===== config.mk =====
export PLATFORM = asap7
export DESIGN_NAME = stopwatch_ctrl
export DESIGN_NICKNAME = d
export VERILOG_FILES = /design/src/rtl/stopwatch_pkg.sv /design/src/rtl/stopwatch_ctrl_button_cond.sv /design/src/rtl/stopwatch_ctrl.sv
export SDC_FILE = /design/constraint.sdc
export NUM_CORES = 1
export LEC_CHECK = 0
export ABC_AREA = 1
export BUFFER_PORTS_ARGS = -buffer_cell BUFx3_ASAP7_75t_R
export CAP_MARGIN = 20
export CORE_ASPECT_RATIO = 0.8
export CORE_UTILIZATION = 30
export CORNER = TC
export CTS_CLUSTER_SIZE = 25
export DETAILED_ROUTE_END_ITERATION = 12
export GPL_TIMING_DRIVEN = 0
export HOLD_SLACK_MARGIN = 5.0
export PLACE_DENSITY_LB_ADDON = 0.15
export SYNTH_ARGS = -nofsm -noshare
export SYNTH_HDL_FRONTEND = slang
export SYNTH_SLANG_ARGS = --single-unit

===== constraint.sdc =====
# times in ps, capacitances in fF
create_clock -name clk -period 275 [get_ports clk]
set_input_delay 13.75 -clock clk [delete_from_list [all_inputs] [get_ports clk]]
set_output_delay 13.75 -clock clk [all_outputs]
set_load 0.5 [all_outputs]

===== src/rtl/stopwatch_pkg.sv =====
// Shared types and constants for the stopwatch controller slice.
package stopwatch_pkg;

  typedef enum logic [1:0] {
    ST_IDLE  = 2'd0,
    ST_RUN   = 2'd1,
    ST_PAUSE = 2'd2
  } state_t;

  // Largest value the 8-digit BCD counter can show.
  localparam logic [31:0] BCD_MAX = 32'h9999_9999;

endpackage


===== src/rtl/stopwatch_ctrl_button_cond.sv =====
// Push-button conditioner: 2-flop synchronizer, debounce, one-cycle press pulse.
module button_cond #(
  parameter int unsigned DEBOUNCE_CYCLES = 1000000
) (
  input  logic clk,
  input  logic reset_n,
  input  logic btn_raw,
  output logic pulse
);

  localparam int unsigned CW = (DEBOUNCE_CYCLES < 2) ? 1 : $clog2(DEBOUNCE_CYCLES + 1);
  localparam logic [CW-1:0] CNT_LAST = CW'(DEBOUNCE_CYCLES - 1);

  logic          sync1_q, sync1_d;
  logic          sync2_q, sync2_d;
  logic [CW-1:0] cnt_q, cnt_d;
  logic          level_q, level_d;
  logic          level_dly_q, level_dly_d;
  logic          pulse_q, pulse_d;

  // Debounced level flips only after the synchronized input has disagreed
  // with it for DEBOUNCE_CYCLES consecutive samples; a rising flip makes one pulse.
  always_comb begin
    sync1_d     = btn_raw;
    sync2_d     = sync1_q;
    cnt_d       = '0;
    level_d     = level_q;
    level_dly_d = level_q;
    pulse_d     = level_q & ~level_dly_q;
    if (sync2_q != level_q) begin
      if (cnt_q == CNT_LAST) begin
        level_d = sync2_q;
      end else begin
        cnt_d = cnt_q + 1'b1;
      end
    end
  end

  // Conditioner registers, cleared to the released state.
  always_ff @(posedge clk or negedge reset_n) begin
    if (!reset_n) begin
      sync1_q     <= 1'b0;
      sync2_q     <= 1'b0;
      cnt_q       <= '0;
      level_q     <= 1'b0;
      level_dly_q <= 1'b0;
      pulse_q     <= 1'b0;
    end else begin
      sync1_q     <= sync1_d;
      sync2_q     <= sync2_d;
      cnt_q       <= cnt_d;
      level_q     <= level_d;
      level_dly_q <= level_dly_d;
      pulse_q     <= pulse_d;
    end
  end

  assign pulse = pulse_q;

endmodule


===== src/rtl/stopwatch_ctrl.sv =====
// Stopwatch sequencing controller: button handling, IDLE/RUN/PAUSE FSM,
// count-tick prescaler, lap freeze and display source selection.
module stopwatch_ctrl #(
  parameter int unsigned TICK_DIV        = 500000,
  parameter int unsigned DEBOUNCE_CYCLES = 1000000
) (
  input  logic        clk,
  input  logic        reset_n,
  input  logic        btn_start,
  input  logic        btn_lap,
  input  logic        btn_clear,
  input  logic [31:0] count_value,
  output logic        cnt_enable,
  output logic        cnt_clear,
  output logic [31:0] disp_value,
  output logic        running,
  output logic        lap_active,
  output logic        sat
);

  import stopwatch_pkg::*;

  localparam int unsigned PW = $clog2(TICK_DIV);
  localparam logic [PW-1:0] PRESC_LAST = PW'(TICK_DIV - 1);

  logic p_start, p_lap, p_clear;

  button_cond #(.DEBOUNCE_CYCLES(DEBOUNCE_CYCLES)) u_btn_start (
    .clk(clk), .reset_n(reset_n), .btn_raw(btn_start), .pulse(p_start)
  );
  button_cond #(.DEBOUNCE_CYCLES(DEBOUNCE_CYCLES)) u_btn_lap (
    .clk(clk), .reset_n(reset_n), .btn_raw(btn_lap), .pulse(p_lap)
  );
  button_cond #(.DEBOUNCE_CYCLES(DEBOUNCE_CYCLES)) u_btn_clear (
    .clk(clk), .reset_n(reset_n), .btn_raw(btn_clear), .pulse(p_clear)
  );

  state_t        state_q, state_d;
  logic [PW-1:0] presc_q, presc_d;
  logic          cnt_enable_q, cnt_enable_d;
  logic          cnt_clear_q, cnt_clear_d;
  logic          lap_active_q, lap_active_d;
  logic [31:0]   lap_reg_q, lap_reg_d;
  logic          running_q, running_d;
  logic          sat_q, sat_d;
  logic          tick_due, sat_hit;

  // Next-state logic; within a cycle clear beats start beats lap, and a
  // pulse that is ignored in the current state does not block lower ones.
  always_comb begin
    state_d      = state_q;
    presc_d      = presc_q;
    cnt_enable_d = 1'b0;
    cnt_clear_d  = 1'b0;
    lap_active_d = lap_active_q;
    lap_reg_d    = lap_reg_q;
    sat_d        = sat_q;
    tick_due     = (state_q == ST_RUN) && (presc_q == PRESC_LAST);
    sat_hit      = tick_due && (count_value == BCD_MAX);
    unique case (state_q)
      ST_IDLE: begin
        presc_d = '0;
        if (p_clear) begin
          cnt_clear_d = 1'b1;
        end else if (p_start) begin
          state_d = ST_RUN;
        end
      end
      ST_RUN: begin
        presc_d      = tick_due ? '0 : presc_q + 1'b1;
        cnt_enable_d = tick_due & ~sat_hit;
        if (sat_hit) begin
          sat_d   = 1'b1;
          state_d = ST_PAUSE;
        end
        if (p_start) begin
          state_d = ST_PAUSE;
        end else if (p_lap) begin
          lap_active_d = ~lap_active_q;
          if (!lap_active_q) lap_reg_d = count_value;
        end
      end
      ST_PAUSE: begin
        if (p_clear) begin
          cnt_clear_d  = 1'b1;
          lap_active_d = 1'b0;
          sat_d        = 1'b0;
          presc_d      = '0;
          state_d      = ST_IDLE;
        end else if (p_start && !sat_q) begin
          state_d = ST_RUN;
        end else if (p_lap) begin
          lap_active_d = 1'b0;
        end
      end
      default: begin
        state_d = ST_IDLE;
        presc_d = '0;
      end
    endcase
    running_d = (state_d == ST_RUN);
  end

  // FSM state and registered outputs.
  always_ff @(posedge clk or negedge reset_n) begin
    if (!reset_n) begin
      state_q      <= ST_IDLE;
      presc_q      <= '0;
      cnt_enable_q <= 1'b0;
      cnt_clear_q  <= 1'b0;
      lap_active_q <= 1'b0;
      lap_reg_q    <= '0;
      running_q    <= 1'b0;
      sat_q        <= 1'b0;
    end else begin
      state_q      <= state_d;
      presc_q      <= presc_d;
      cnt_enable_q <= cnt_enable_d;
      cnt_clear_q  <= cnt_clear_d;
      lap_active_q <= lap_active_d;
      lap_reg_q    <= lap_reg_d;
      running_q    <= running_d;
      sat_q        <= sat_d;
    end
  end

  assign cnt_enable = cnt_enable_q;
  assign cnt_clear  = cnt_clear_q;
  assign running    = running_q;
  assign lap_active = lap_active_q;
  assign sat        = sat_q;
  assign disp_value = lap_active_q ? lap_reg_q : count_value;

endmodule


==> key figures, run 1 <==
Synthesis
  – Mapped cell area: 113.4 sq um
  – Ys Warns: 1
  – Yosys cell types: 37
  – Synth area leader: DFFASRHQNx1
  – Area contributors post-synth: DFFASRHQNx1 44%, NOR2x1 12%, AO21x1 6.8%
  – Sequential cell area fraction in the yosys report: 0.4411
  – Syn Area/Cell: 0.1395 sq um
  – Area share of the largest cell type after synthesis: 0.4411
  – Cells after Synth: 813
  – Synthesized flop and latch total: 132

Critical path
  – CP Capture Point: disp_value[19]
  – Crit-path most repeated cell: BUFx6f
  – Critical Path Fanout Max: 10
  – Setup crit end kind: output port
  – CP Data Arrival Time: 258 ps
  – Worst R2R Setup Slack: 11 ps
  – Worst R2R Path Depth: 6
  – R2R Path Start: u_btn_clear.cnt_q[3]$_DFF_PN0_
  – Data required, critical path: 261 ps
  – Critical path launch point type: flip-flop
  – Crit-path max cell delay: 61 ps
  – Slowest-stage cell, CP: DFFASRHQNx1
  – Reg2reg end: u_btn_clear.cnt_q[18]$_DFF_PN0_
  – Critical-path cell list: BUFx6f, BUFx6f, NOR2x1, AO21x1, BUFx3
  – Crit path from: lap_active$_DFFE_PN0P_
  – Critical path class: reg -> out

Place
  – Dpl hpwl: 1597 um
  – IO Port Bufs: 73
  – Placed cell area: 130.2 sq um
  – RePlAce Congestion: 0.5380

Detailed routing
  – First-pass DRT Iterations: 4
  – Detailed-route via count: 7926
  – Residual DRC: 0
  – Wire length on M4: 119 um
  – Routed wl M3: 1001 um
  – Top sig layer: M5
  – Via-to-Cell Ratio: 6.231
  – WL final: 2270 um
  – ANT nets after route: 0
  – WL M2: 1072 um
  – Initial drt markers: 204
  – WL/cell: 1.785 um

Finish
  – Layout cell share with drive strength beyond 1: 0.2832
  – Synthesis-to-layout area growth: 27.34%
  – Most frequent cells in the layout: 158 x NOR2x1, 132 x DFFASRHQNx1, 132 x TIEHIx1, 91 x BUFx2, 88 x AO21x1
  – ANT cells: 0
  – Fin area: 144.5 sq um
  – Nets@finish: 1168
  – Layout Utilization: 0.3851
  – Most common cell after layout, fill and taps aside: NOR2x1

CTS
  – Clk buf depth: 2
  – H-tree depth: 4
  – Clock Root Buffer: BUFx8
  – CTS tree: built
  – CTS buffer count: 17
  – Worst skew pair latency: 81 ps
  – # clock sinks: 132
  – Clock slew at reported path FFs: 13 ps

Die
  – Core area: 375.1 sq um
  – DIE AREA: 460.4 sq um
  – Die Wd: 23.74 um
  – Die H: 19.39 um
  – Top Ports: 74
  – Initial core utilization: 0.3024
  – # rows: 64

Run
  – Max_cap viols: 0

STA
  – Pins Over Slew Limit: 0
  – Worst Tran Pin Value: 161.6 ps
  – Fmax: 3.676 GHz
  – Final hold vios: 0
  – Final setup skew: 6.921 ps
  – Fin crit share: 0.9893
  – RSZ-0062 raised after global routing: true
  – Slew HR: 0.4949
  – Final min period: 272.1 ps
  – Final Setup Violations: 0

Hold path
  – Hold WC Path Type: in -> reg

Pwr
  – Leakage: 0.1089 uW
  – Power Density: 8274 nW/um^2
  – Max VDD drop: 5.618 mV

Global route
  – Vias in the first global route: 7369
  – First-pass GRT wire length: 3683 um
  – Largest net degree at the start of global routing: 51
  – Gr usage total: 0.06190
  – Remaining Overflow, GRT: 0

Run status
  – Status: finished, final reports clean
==> worst min-delay path by stage <==
stage,startpoint,endpoint,cells after the start
2_1_floorplan,reset_n,cnt_clear$_DFF_PN0_,0
3_3_place_gp,btn_lap,u_btn_lap.sync1_q$_DFF_PN0_,1
3_5_place_dp,btn_lap,u_btn_lap.sync1_q$_DFF_PN0_,1
4_1_cts,count_value[0],cnt_enable$_DFF_PN0_,7
5_1_grt,count_value[1],lap_reg_q[1]$_DFFE_PN0P_,5
6_report,count_value[20],cnt_enable$_DFF_PN0_,7
==> report_power, final <==
| part | switching, uW | total, uW | leakage [uW] | internal, uW |
|---|---|---|---|---|
| sequential | 4.61 | 328 | 0.0189 | 324 |
| combinational | 55.8 | 106 | 0.0794 | 50.2 |
| clock | 296 | 761 | 0.0105 | 465 |
==> Yosys cell counts <==
cell type / n
NOR3x1: 17
INVx3: 1
NOR2x1: 158
AO32x1: 4
NAND2x1: 73
INVx1: 88
INVx2: 6
BUFx12f: 1
XOR2x2: 12
BUFx6f: 1
XNOR2x2: 1
AO22x1: 1
AOI21x1: 25
AND4x1: 6
OR2x2: 1
AND3x1: 35
AO31x2: 1
OAI22x1: 5
DFFASRHQNx1: 132
NAND2x2: 10
NAND3x1: 19
AND2x4: 2
OR4x1: 5
TIEHIx1: 1
OAI21x1: 22
BUFx3: 8
AOI211x1: 1
NOR2x2: 11
AND3x4: 2
BUFx2: 11
AND2x2: 35
INVx5: 1
AO22x2: 2
AOI22x1: 2
OA21x2: 16
OR3x1: 9
AO21x1: 88
==> cell families (layout without fill, tap and decap cells) <==
group           count (synthesis)  in the layout  share of synthesized area
compound gates                167            167                     0.1510
simple gates                  383            383                     0.3338
other cells                     1            132                  0.0003856
flops                         132            132                     0.4411
xor+xnor                       13             13                    0.01838
buf+inv                       117            317                    0.05539
==> metrics by stage <==
step                setup TNS (ps)  cells  worst slack [ps]  hold WS [ps]  total power [uW]
finish                           0   1272             2.938         8.287              1195
global route                -56.36   1272            -4.274         8.922              1236
CTS                              0   1268            0.2498         5.221              1209
detailed placement          -56.42   1147            -9.788         17.84             420.8
global placement            -47.50   1145            -9.321         17.84             417.0
floorplan                        0    944             23.95        -7.413             375.2
==> flip-flops by register name, summed over array words and instances, names as in the netlist, 2 cells and up <==
signal and flops:
lap_reg_q 32, u_btn_clear.cnt_q 20, u_btn_lap.cnt_q 20, u_btn_start.cnt_q 20
presc_q 19, state_q 2
==> routing by layer <==
layer  track usage  up-vias
M7               0        -
M6               0        0
M5         0.01812        0
M4         0.02139       71
M3          0.1086      219
M2          0.1577     4509
M1               -     3127
==> critical path, delay by kind of cell, from the launching register on <==
kind / cells / cell delay, ps
buffers and inverters: 3 / 70
AND/OR/NAND/NOR: 1 / 13
AO/OA/AOI/OAI: 1 / 29
flip-flops: 1 / 61
==> cell type report <==
cell class | count | area [sq um]
Clock inverter | 13 | 1.210
Clock buffer | 19 | 5.715
Fill cell | 1881 | 230.7
Buffer | 21 | 2.129
Tie cell | 132 | 5.774
Multi-Input combinational cell | 563 | 57.08
Tap cell | 128 | 3.732
Inverter | 96 | 4.403
Sequential cell | 132 | 50.04
Timing Repair Buffer | 168 | 14.38
==> timing repair <==
item                                   4_1_cts  5_1_grt
setup buffers                                6        4
gates resized for setup                      9        2
setup endpoints to repair                   44       37
pin swaps                                    1        0
hold buffers                                83        0
endpoints found under the hold margin       72        0
No activity file was read; power rests on OpenSTA's default activity.
==> run 2: changes to the inputs <==
Settings changed: HOLD_SLACK_MARGIN 5.0 to 12.0.
==> run 2 against run 1 <==
First-iteration DRC count shrank 9.8%. Global-route usage up 0.061 points. Fmax hardly changed. Critical path type unchanged. Clock skew is 0.096 ps lower. Hold slack better by 7.4 ps. Combinational power up 6%. Highest routed layer unchanged. Worst setup slack improved by 0.086 ps.
==> key figures, run 2 (same netlist as run 1, synthesis figures left out) <==
Run status
  – Status: finished, final reports clean

Finish
  – Register with the most flip-flops: lap_reg_q
  – Most common cell after layout, fill and taps aside: NOR2x1
  – Layout Utilization: 0.3900 (+0.004858)
  – Synthesis-to-layout area growth: 28.94%
  – Most frequent cells in the layout: 158 x NOR2x1, 132 x DFFASRHQNx1, 132 x TIEHIx1, 116 x BUFx2, 88 x AO21x1
  – Layout cell share with drive strength beyond 1: 0.2985 (+0.01533)
  – Max reg flops: 32 (unchanged)
  – Nets@finish: 1193 (+2.1%)
  – # fillers: 1893 (+0.64%)
  – ANT cells: 0 (unchanged)

Detailed routing
  – WL M2: 1072 um (unchanged)
  – WL final: 2289 um (+0.84%)
  – First-pass DRT Iterations: 4 (unchanged)
  – Residual DRC: 0 (unchanged)
  – ANT nets after route: 0 (unchanged)
  – Routed wl M3: 1022 um (+2.1%)
  – WL/cell: 1.765 um (-1.1%)
  – Wire length on M4: 122 um (+2.5%)
  – Detailed-route via count: 8057 (+1.7%)
  – Via-to-Cell Ratio: 6.212 (-0.31%)
  – Initial drt markers: 184 (-9.8%)

Place
  – Dpl hpwl: 1597 um (unchanged)
  – IO Port Bufs: 73 (unchanged)
  – RePlAce Congestion: 0.5380 (unchanged)
  – Dpl ws: -9.788 ps (unchanged)

Die
  – # rows: 64 (unchanged)
  – Initial core utilization: 0.3024 (unchanged)
  – Die Wd: 23.74 um (unchanged)
  – Top Ports: 74 (unchanged)
  – DIE AREA: 460.4 sq um (unchanged)
  – Core area: 375.1 sq um (unchanged)
  – Die H: 19.39 um (unchanged)

STA
  – Pins Over Slew Limit: 0 (unchanged)
  – Final min period: 272.0 ps (-0.08571 ps)
  – Fin crit share: 0.9890 (about the same)
  – Worst Tran Pin Value: 165.0 ps (+3.364 ps)
  – Final Setup Violations: 0 (unchanged)
  – Final hold vios: 0 (unchanged)
  – Final setup skew: 6.825 ps (-0.09592 ps)
  – Slew HR: 0.4844 (-0.01051)
  – Worst setup margin: 3.023 ps (+0.08571 ps)
  – RSZ-0062 raised after global routing: true
  – Fmax: 3.677 GHz (about the same)

Critical path
  – Delay-heaviest family, CP: buffers and inverters
  – Crit-path most repeated cell: BUFx6f
  – Slowest-stage cell, CP: DFFASRHQNx1
  – Crit-path max cell delay: 61 ps (about the same)
  – Critical path launch point type: flip-flop
  – Data required, critical path: 261 ps (about the same)
  – Worst path bufs/invs: 3 (unchanged)
  – Critical-path cell list: BUFx6f, BUFx6f, NOR2x1, AO21x1, BUFx3
  – Setup crit end kind: output port
  – Critical Path Fanout Max: 10 (unchanged)
  – Critical path class: reg -> out
  – CP Data Arrival Time: 258 ps (about the same)

Pwr
  – Sequential fraction of design power: 0.273 (-0.002)
  – Gate power share: 0.093 (+0.004)
  – Clock Power Share: 0.633 (-0.003)
  – Sw power: 357.7 uW (+0.46%)
  – Sw Ratio: 0.2978 (about the same)
  – Power Density: 8211 nW/um^2 (-0.75%)
  – Leakage: 0.1106 uW (+1.6%)
  – Max VDD drop: 5.618 mV (about the same)
  – P_int: 843.3 uW (+0.51%)
  – Total power: 1201 uW (+0.50%)

CTS
  – CTS tree: built
  – # clock sinks: 132 (unchanged)
  – CTS buffer count: 17 (unchanged)
  – Clock slew at reported path FFs: 13 ps (about the same)
  – Worst skew pair latency: 81 ps (about the same)
  – Clk buf depth: 2 (unchanged)
  – Clock Root Buffer: BUFx8
  – H-tree depth: 4 (unchanged)

Global route
  – M4 Use GR: 0.02139 (unchanged)
  – First-pass GRT wire length: 3730 um (+1.3%)
  – Largest net degree at the start of global routing: 51 (unchanged)
  – Busiest layer in global routing: M2
  – Gr usage total: 0.06250 (+0.0006089)
  – M2 Usage GRT: 0.1586 (+0.0008638)
  – Remaining Overflow, GRT: 0 (unchanged)
  – Vias in the first global route: 7522 (+2.1%)
  – M3 Use GR: 0.1109 (+0.002242)

Hold path
  – Hold WC Path Type: in -> reg

Run
  – Max_cap viols: 0 (unchanged)
## run 2: changes by cell type in the layout (fill, tap and decap cells not counted)
cell / delta
BUFx2: +25
## run 2: path summary, 6_finish.rpt
kind / startpoint / endpoint / slack [ps] / depth (start not counted)
max: lap_active$_DFFE_PN0P_ / disp_value[19] / 3 / 5
min: count_value[30] / lap_reg_q[30]$_DFFE_PN0P_ / 16 / 5
max reg2reg: u_btn_clear.cnt_q[3]$_DFF_PN0_ / u_btn_clear.cnt_q[18]$_DFF_PN0_ / 11 / 6
min reg2reg: u_btn_clear.sync1_q$_DFF_PN0_ / u_btn_clear.sync2_q$_DFF_PN0_ / 43 / 1
max in group asynchronous: reset_n / u_btn_lap.cnt_q[14]$_DFF_PN0_ / 199 / 5
min in group asynchronous: reset_n / u_btn_start.cnt_q[16]$_DFF_PN0_ / 30 / 5
## run 2: area by class of cell
type / instances / area (sq um) / area share
multi-input cells: 563 / 57.08 / 0.3902
clock buffers: 19 / 5.715 / 0.03907
clock inverters: 13 / 1.210 / 0.008273
inverters: 96 / 4.403 / 0.03010
repair buffers: 193 / 16.20 / 0.1107
plain buffers: 21 / 2.129 / 0.01455
tie cells: 132 / 5.774 / 0.03947
well taps: 128 / 3.732 / 0.02552
flip-flops and latches: 132 / 50.04 / 0.3421
## run 2: metrics by stage
step                hold slack, ps  TNS (ps)  instance area [sq um]  std cells
finish                       15.66         0                  146.3       1297
global route                 12.27    -46.35                  146.3       1297
CTS                          12.13         0                  145.9       1293
detailed placement           17.84    -56.42                  130.2       1147
global placement             17.84    -47.50                  129.3       1145
floorplan                   -7.413         0                  119.2        944
## run 2: what timing repair did
action	4_1_cts	5_1_grt
setup endpoints to repair	44	37
pin swaps	1	0
hold endpoints to repair	80	0
setup buffers	6	4
resized for setup	9	2
hold buffers	108	0
## run 2: worst min-delay path, stage by stage
cell and delay [ps]:
BUFx2 15, BUFx3 16, BUFx2 19, AO21x1 23, AO21x1 21
## run 2: routing by layer
metal,vias to the layer above,part of all wire
M1,3177,-
M2,4567,0.47
M3,241,0.45
M4,72,0.053
M5,0,0.031
M6,0,0
M7,-,0
## run 2: power by group through the flow
stage / clock network (uW) / logic, uW / registers (uW)
CTS: 774 / 112 / 328
floorplan: 0 / 40.3 / 335
global route: 794 / 119 / 329
detailed placement: 0 / 85.5 / 335
global placement: 0 / 81.5 / 336
finish: 761 / 112 / 328
==> run 3: changes to the inputs <==
Settings changed: SETUP_SLACK_MARGIN set to 5.0, SYNTH_HIERARCHICAL set to 1, SYNTH_MINIMUM_KEEP_SIZE set to 0.
Clock period 275 ps to 240 ps, I/O delays scaled along.
==> run 3 against run 2 <==
The run now ends with setup timing unresolved. Wire length is 1.3% higher. Critical path depth unchanged. Cell count up 7.2%. Sequential power rose by 15%. Clock power up 9.1%. Largest power group unchanged.
==> key figures, run 3 <==
CTS
  – CTS buffer count: 17 (unchanged)
  – # clock sinks: 132 (unchanged)
  – CTS tree: built
  – Clock slew at reported path FFs: 12 ps (about the same)
  – Clock Root Buffer: BUFx8
  – H-tree depth: 4 (unchanged)
  – Worst skew pair latency: 79 ps (-2 ps)
  – Clk buf depth: 2 (unchanged)

Finish
  – Layout cell share with drive strength beyond 1: 0.3962 (+0.09765)
  – Most frequent cells in the layout: 164 x BUFx3, 132 x DFFASRHQNx1, 132 x TIEHIx1, 131 x NOR2x1, 124 x BUFx2
  – ANT cells: 0 (unchanged)
  – Max reg flops: 32 (unchanged)
  – Nets@finish: 1288 (+8.0%)
  – Register with the most flip-flops: lap_reg_q
  – Synthesis-to-layout area growth: 37.86%
  – # fillers: 1990 (+5.1%)
  – Most common cell after layout, fill and taps aside: BUFx3
  – Fin area: 160.2 sq um (+9.5%)

STA
  – Final min period: 269.1 ps
  – Pins Over Slew Limit: 0 (unchanged)
  – Worst setup margin: -29.07 ps (-32.10 ps)
  – RSZ-0062 raised after global routing: true
  – Fin crit share: 1.121
  – Fmax: 3.716 GHz
  – Final setup skew: 6.085 ps (-0.7403 ps)
  – Worst Tran Pin Value: 148.5 ps (-16.50 ps)
  – Slew HR: 0.5359 (+0.05156)
  – Final Setup Violations: 43 (+43)
  – Final hold vios: 0 (unchanged)

Critical path
  – Critical path class: reg -> out
  – Critical Path Fanout Max: 10 (unchanged)
  – Setup crit end kind: output port
  – CP Data Arrival Time: 257 ps (about the same)
  – Critical path launch point type: flip-flop
  – Data required, critical path: 228 ps (-33 ps)

Die
  – # rows: 64 (unchanged)
  – Die H: 19.60 um (+1.1%)
  – Die Wd: 24.00 um (+1.1%)
  – Initial core utilization: 0.3067 (+0.004255)
  – Core area: 378.8 sq um (+1.0%)
  – Top Ports: 74 (unchanged)
  – DIE AREA: 470.5 sq um (+2.2%)

Synthesis
  – Area share of the largest cell type after synthesis: 0.4307 (-0.01041)
  – Ys Warns: 35 (+34)
  – Dominant synthesized flop cell: DFFASRHQNx1
  – Commonest cells post-synth: 149 x NOR2x1, 132 x DFFASRHQNx1, 86 x INVx1
  – Sequential cell area fraction in the yosys report: 0.4307 (-0.01041)
  – Mapped cell area: 116.2 sq um (+2.4%)
  – Area contributors post-synth: DFFASRHQNx1 43%, NOR2x1 11%, AO21x1 5.9%
  – Synthesized flop and latch total: 132 (unchanged)
  – Asr flop ratio synth: 1.000 (unchanged)
  – Yosys cell types: 34 (-8.1%)
  – Cells after Synth: 814 (+0.12%)
  – Count leader, synth: NOR2x1
  – Synth area leader: DFFASRHQNx1
  – Syn Area/Cell: 0.1427 sq um (+2.3%)

Place
  – Dpl ws: -22.08 ps (-12.29 ps)
  – Dpl hpwl: 1592 um (-0.28%)
  – Placed cell area: 133.1 sq um (+2.3%)
  – IO Port Bufs: 73 (unchanged)
  – RePlAce Congestion: 0.5229 (-2.8%)

Pwr
  – Leakage: 0.1367 uW (+24%)
  – P_int: 979.4 uW (+16%)
  – Sw Ratio: 0.2696 (-0.02818)
  – Gate power share: 0.100 (+0.007)
  – Sequential fraction of design power: 0.281 (+0.008)
  – Max VDD drop: 5.205 mV (-7.3%)
  – Sw power: 361.6 uW (+1.1%)
  – Power Density: 8373 nW/um^2 (+2.0%)
  – Clock Power Share: 0.619 (-0.014)

Detailed routing
  – First-pass DRT Iterations: 3 (-1)
  – Residual DRC: 0 (unchanged)
  – WL/cell: 1.668 um (-5.5%)
  – Detailed-route via count: 8373 (+3.9%)
  – WL final: 2318 um (+1.3%)
  – ANT nets after route: 0 (unchanged)
  – Via-to-Cell Ratio: 6.024 (-3.0%)
  – Initial drt markers: 149 (-19%)

Run status
  – Status: finished with violations
  – Failing checks: setup timing

Global route
  – Gr usage total: 0.06149 (-0.001011)
  – First-pass GRT wire length: 3763 um (+0.88%)
  – Remaining Overflow, GRT: 0 (unchanged)
  – Largest net degree at the start of global routing: 46 (-9.8%)
  – Vias in the first global route: 7673 (+2.0%)

Hold path
  – Hold WC Path Type: in -> reg

Run
  – Max_cap viols: 0 (unchanged)
## run 3: layer usage
layer	wire length (um)	up-vias	track usage
M5	61	0	0.01579
M1	-	3330	-
M3	1030	258	0.1094
M6	0	0	0
M2	1115	4732	0.1572
M7	0	-	0
M4	111	53	0.02005
## run 3: kinds of logic after synthesis
kind of cell              Yosys count  synth area share
AOI/OAI and AO/OA                 166            0.1526
xor gates and xnor gates           13           0.01832
buffers and inverters             119           0.05986
DFF                               132            0.4307
other                               4          0.001506
and+or+nand+nor                   380            0.3371
## run 3: power groups by stage
stage | Combinational [uW] | Sequential, uW | Clock (uW)
after floorplan | 46.9 | 384 | 0
after global placement | 93.7 | 384 | 0
after detailed placement | 99.4 | 384 | 0
after CTS | 134 | 376 | 849
after global routing | 143 | 376 | 872
final | 134 | 376 | 830
## run 3: stage by stage
| stage | total power, uW | setup TNS (ps) | hold WS [ps] | cells | util |
|---|---|---|---|---|---|
| finish | 1341 | -848.1 | 16.78 | 1390 | 0.4228 |
| floorplan | 430.7 | -10.11 | -9.163 | 942 | - |
| global route | 1391 | -1303 | 14.18 | 1390 | 0.4228 |
| global placement | 478.0 | -615.9 | 16.09 | 1143 | 0.3485 |
| CTS | 1359 | -979.7 | 12.22 | 1345 | 0.4068 |
| detailed placement | 483.6 | -647.2 | 16.10 | 1146 | 0.3514 |
## run 3: final cells by class
type                            instances  area, sq um  share of cell area
Multi-Input combinational cell        559        61.02              0.3809
Sequential cell                       132        50.04              0.3124
Timing Repair Buffer                  290        25.46              0.1589
Clock buffer                           26        6.269             0.03914
Tie cell                              132        5.774             0.03605
Inverter                               96        4.491             0.02804
Tap cell                              128        3.732             0.02330
Buffer                                 23        3.106             0.01939
Clock inverter                          4       0.2916            0.001820
## run 3: worst max-delay path, cell delays in order (launching register included)
cell and delay [ps]:
DFFASRHQNx1 61, BUFx6f 27, BUFx6f 26, NOR2x1 12
AO21x1 27, BUFx3 19
## run 3: timing repair
| item | 4_1_cts | 5_1_grt |
|---|---|---|
| hold buffers | 113 | 0 |
| resized for setup | 24 | 42 |
| setup endpoints to repair | 116 | 113 |
| endpoints found under the hold margin | 134 | 0 |
| pin swaps | 36 | 33 |
| cloned | 0 | 4 |
| setup buffers | 56 | 41 |
## run 3: worst paths after layout
check / start / end / slack, ps / depth (start not counted)
worst max register to register: presc_q[0]$_DFFE_PN0P_ / presc_q[18]$_DFFE_PN0P_ / -9 / 7
min in group asynchronous: reset_n / u_btn_start/cnt_q[14]$_DFF_PN0_ / 19 / 5
worst max-delay path: lap_active$_DFFE_PN0P_ / disp_value[9] / -29 / 5
worst min register to register: u_btn_lap/sync1_q$_DFF_PN0_ / u_btn_lap/sync2_q$_DFF_PN0_ / 43 / 1
max in group asynchronous: reset_n / lap_reg_q[15]$_DFFE_PN0P_ / 63 / 7
worst min-delay path: count_value[1] / lap_reg_q[1]$_DFFE_PN0P_ / 17 / 5
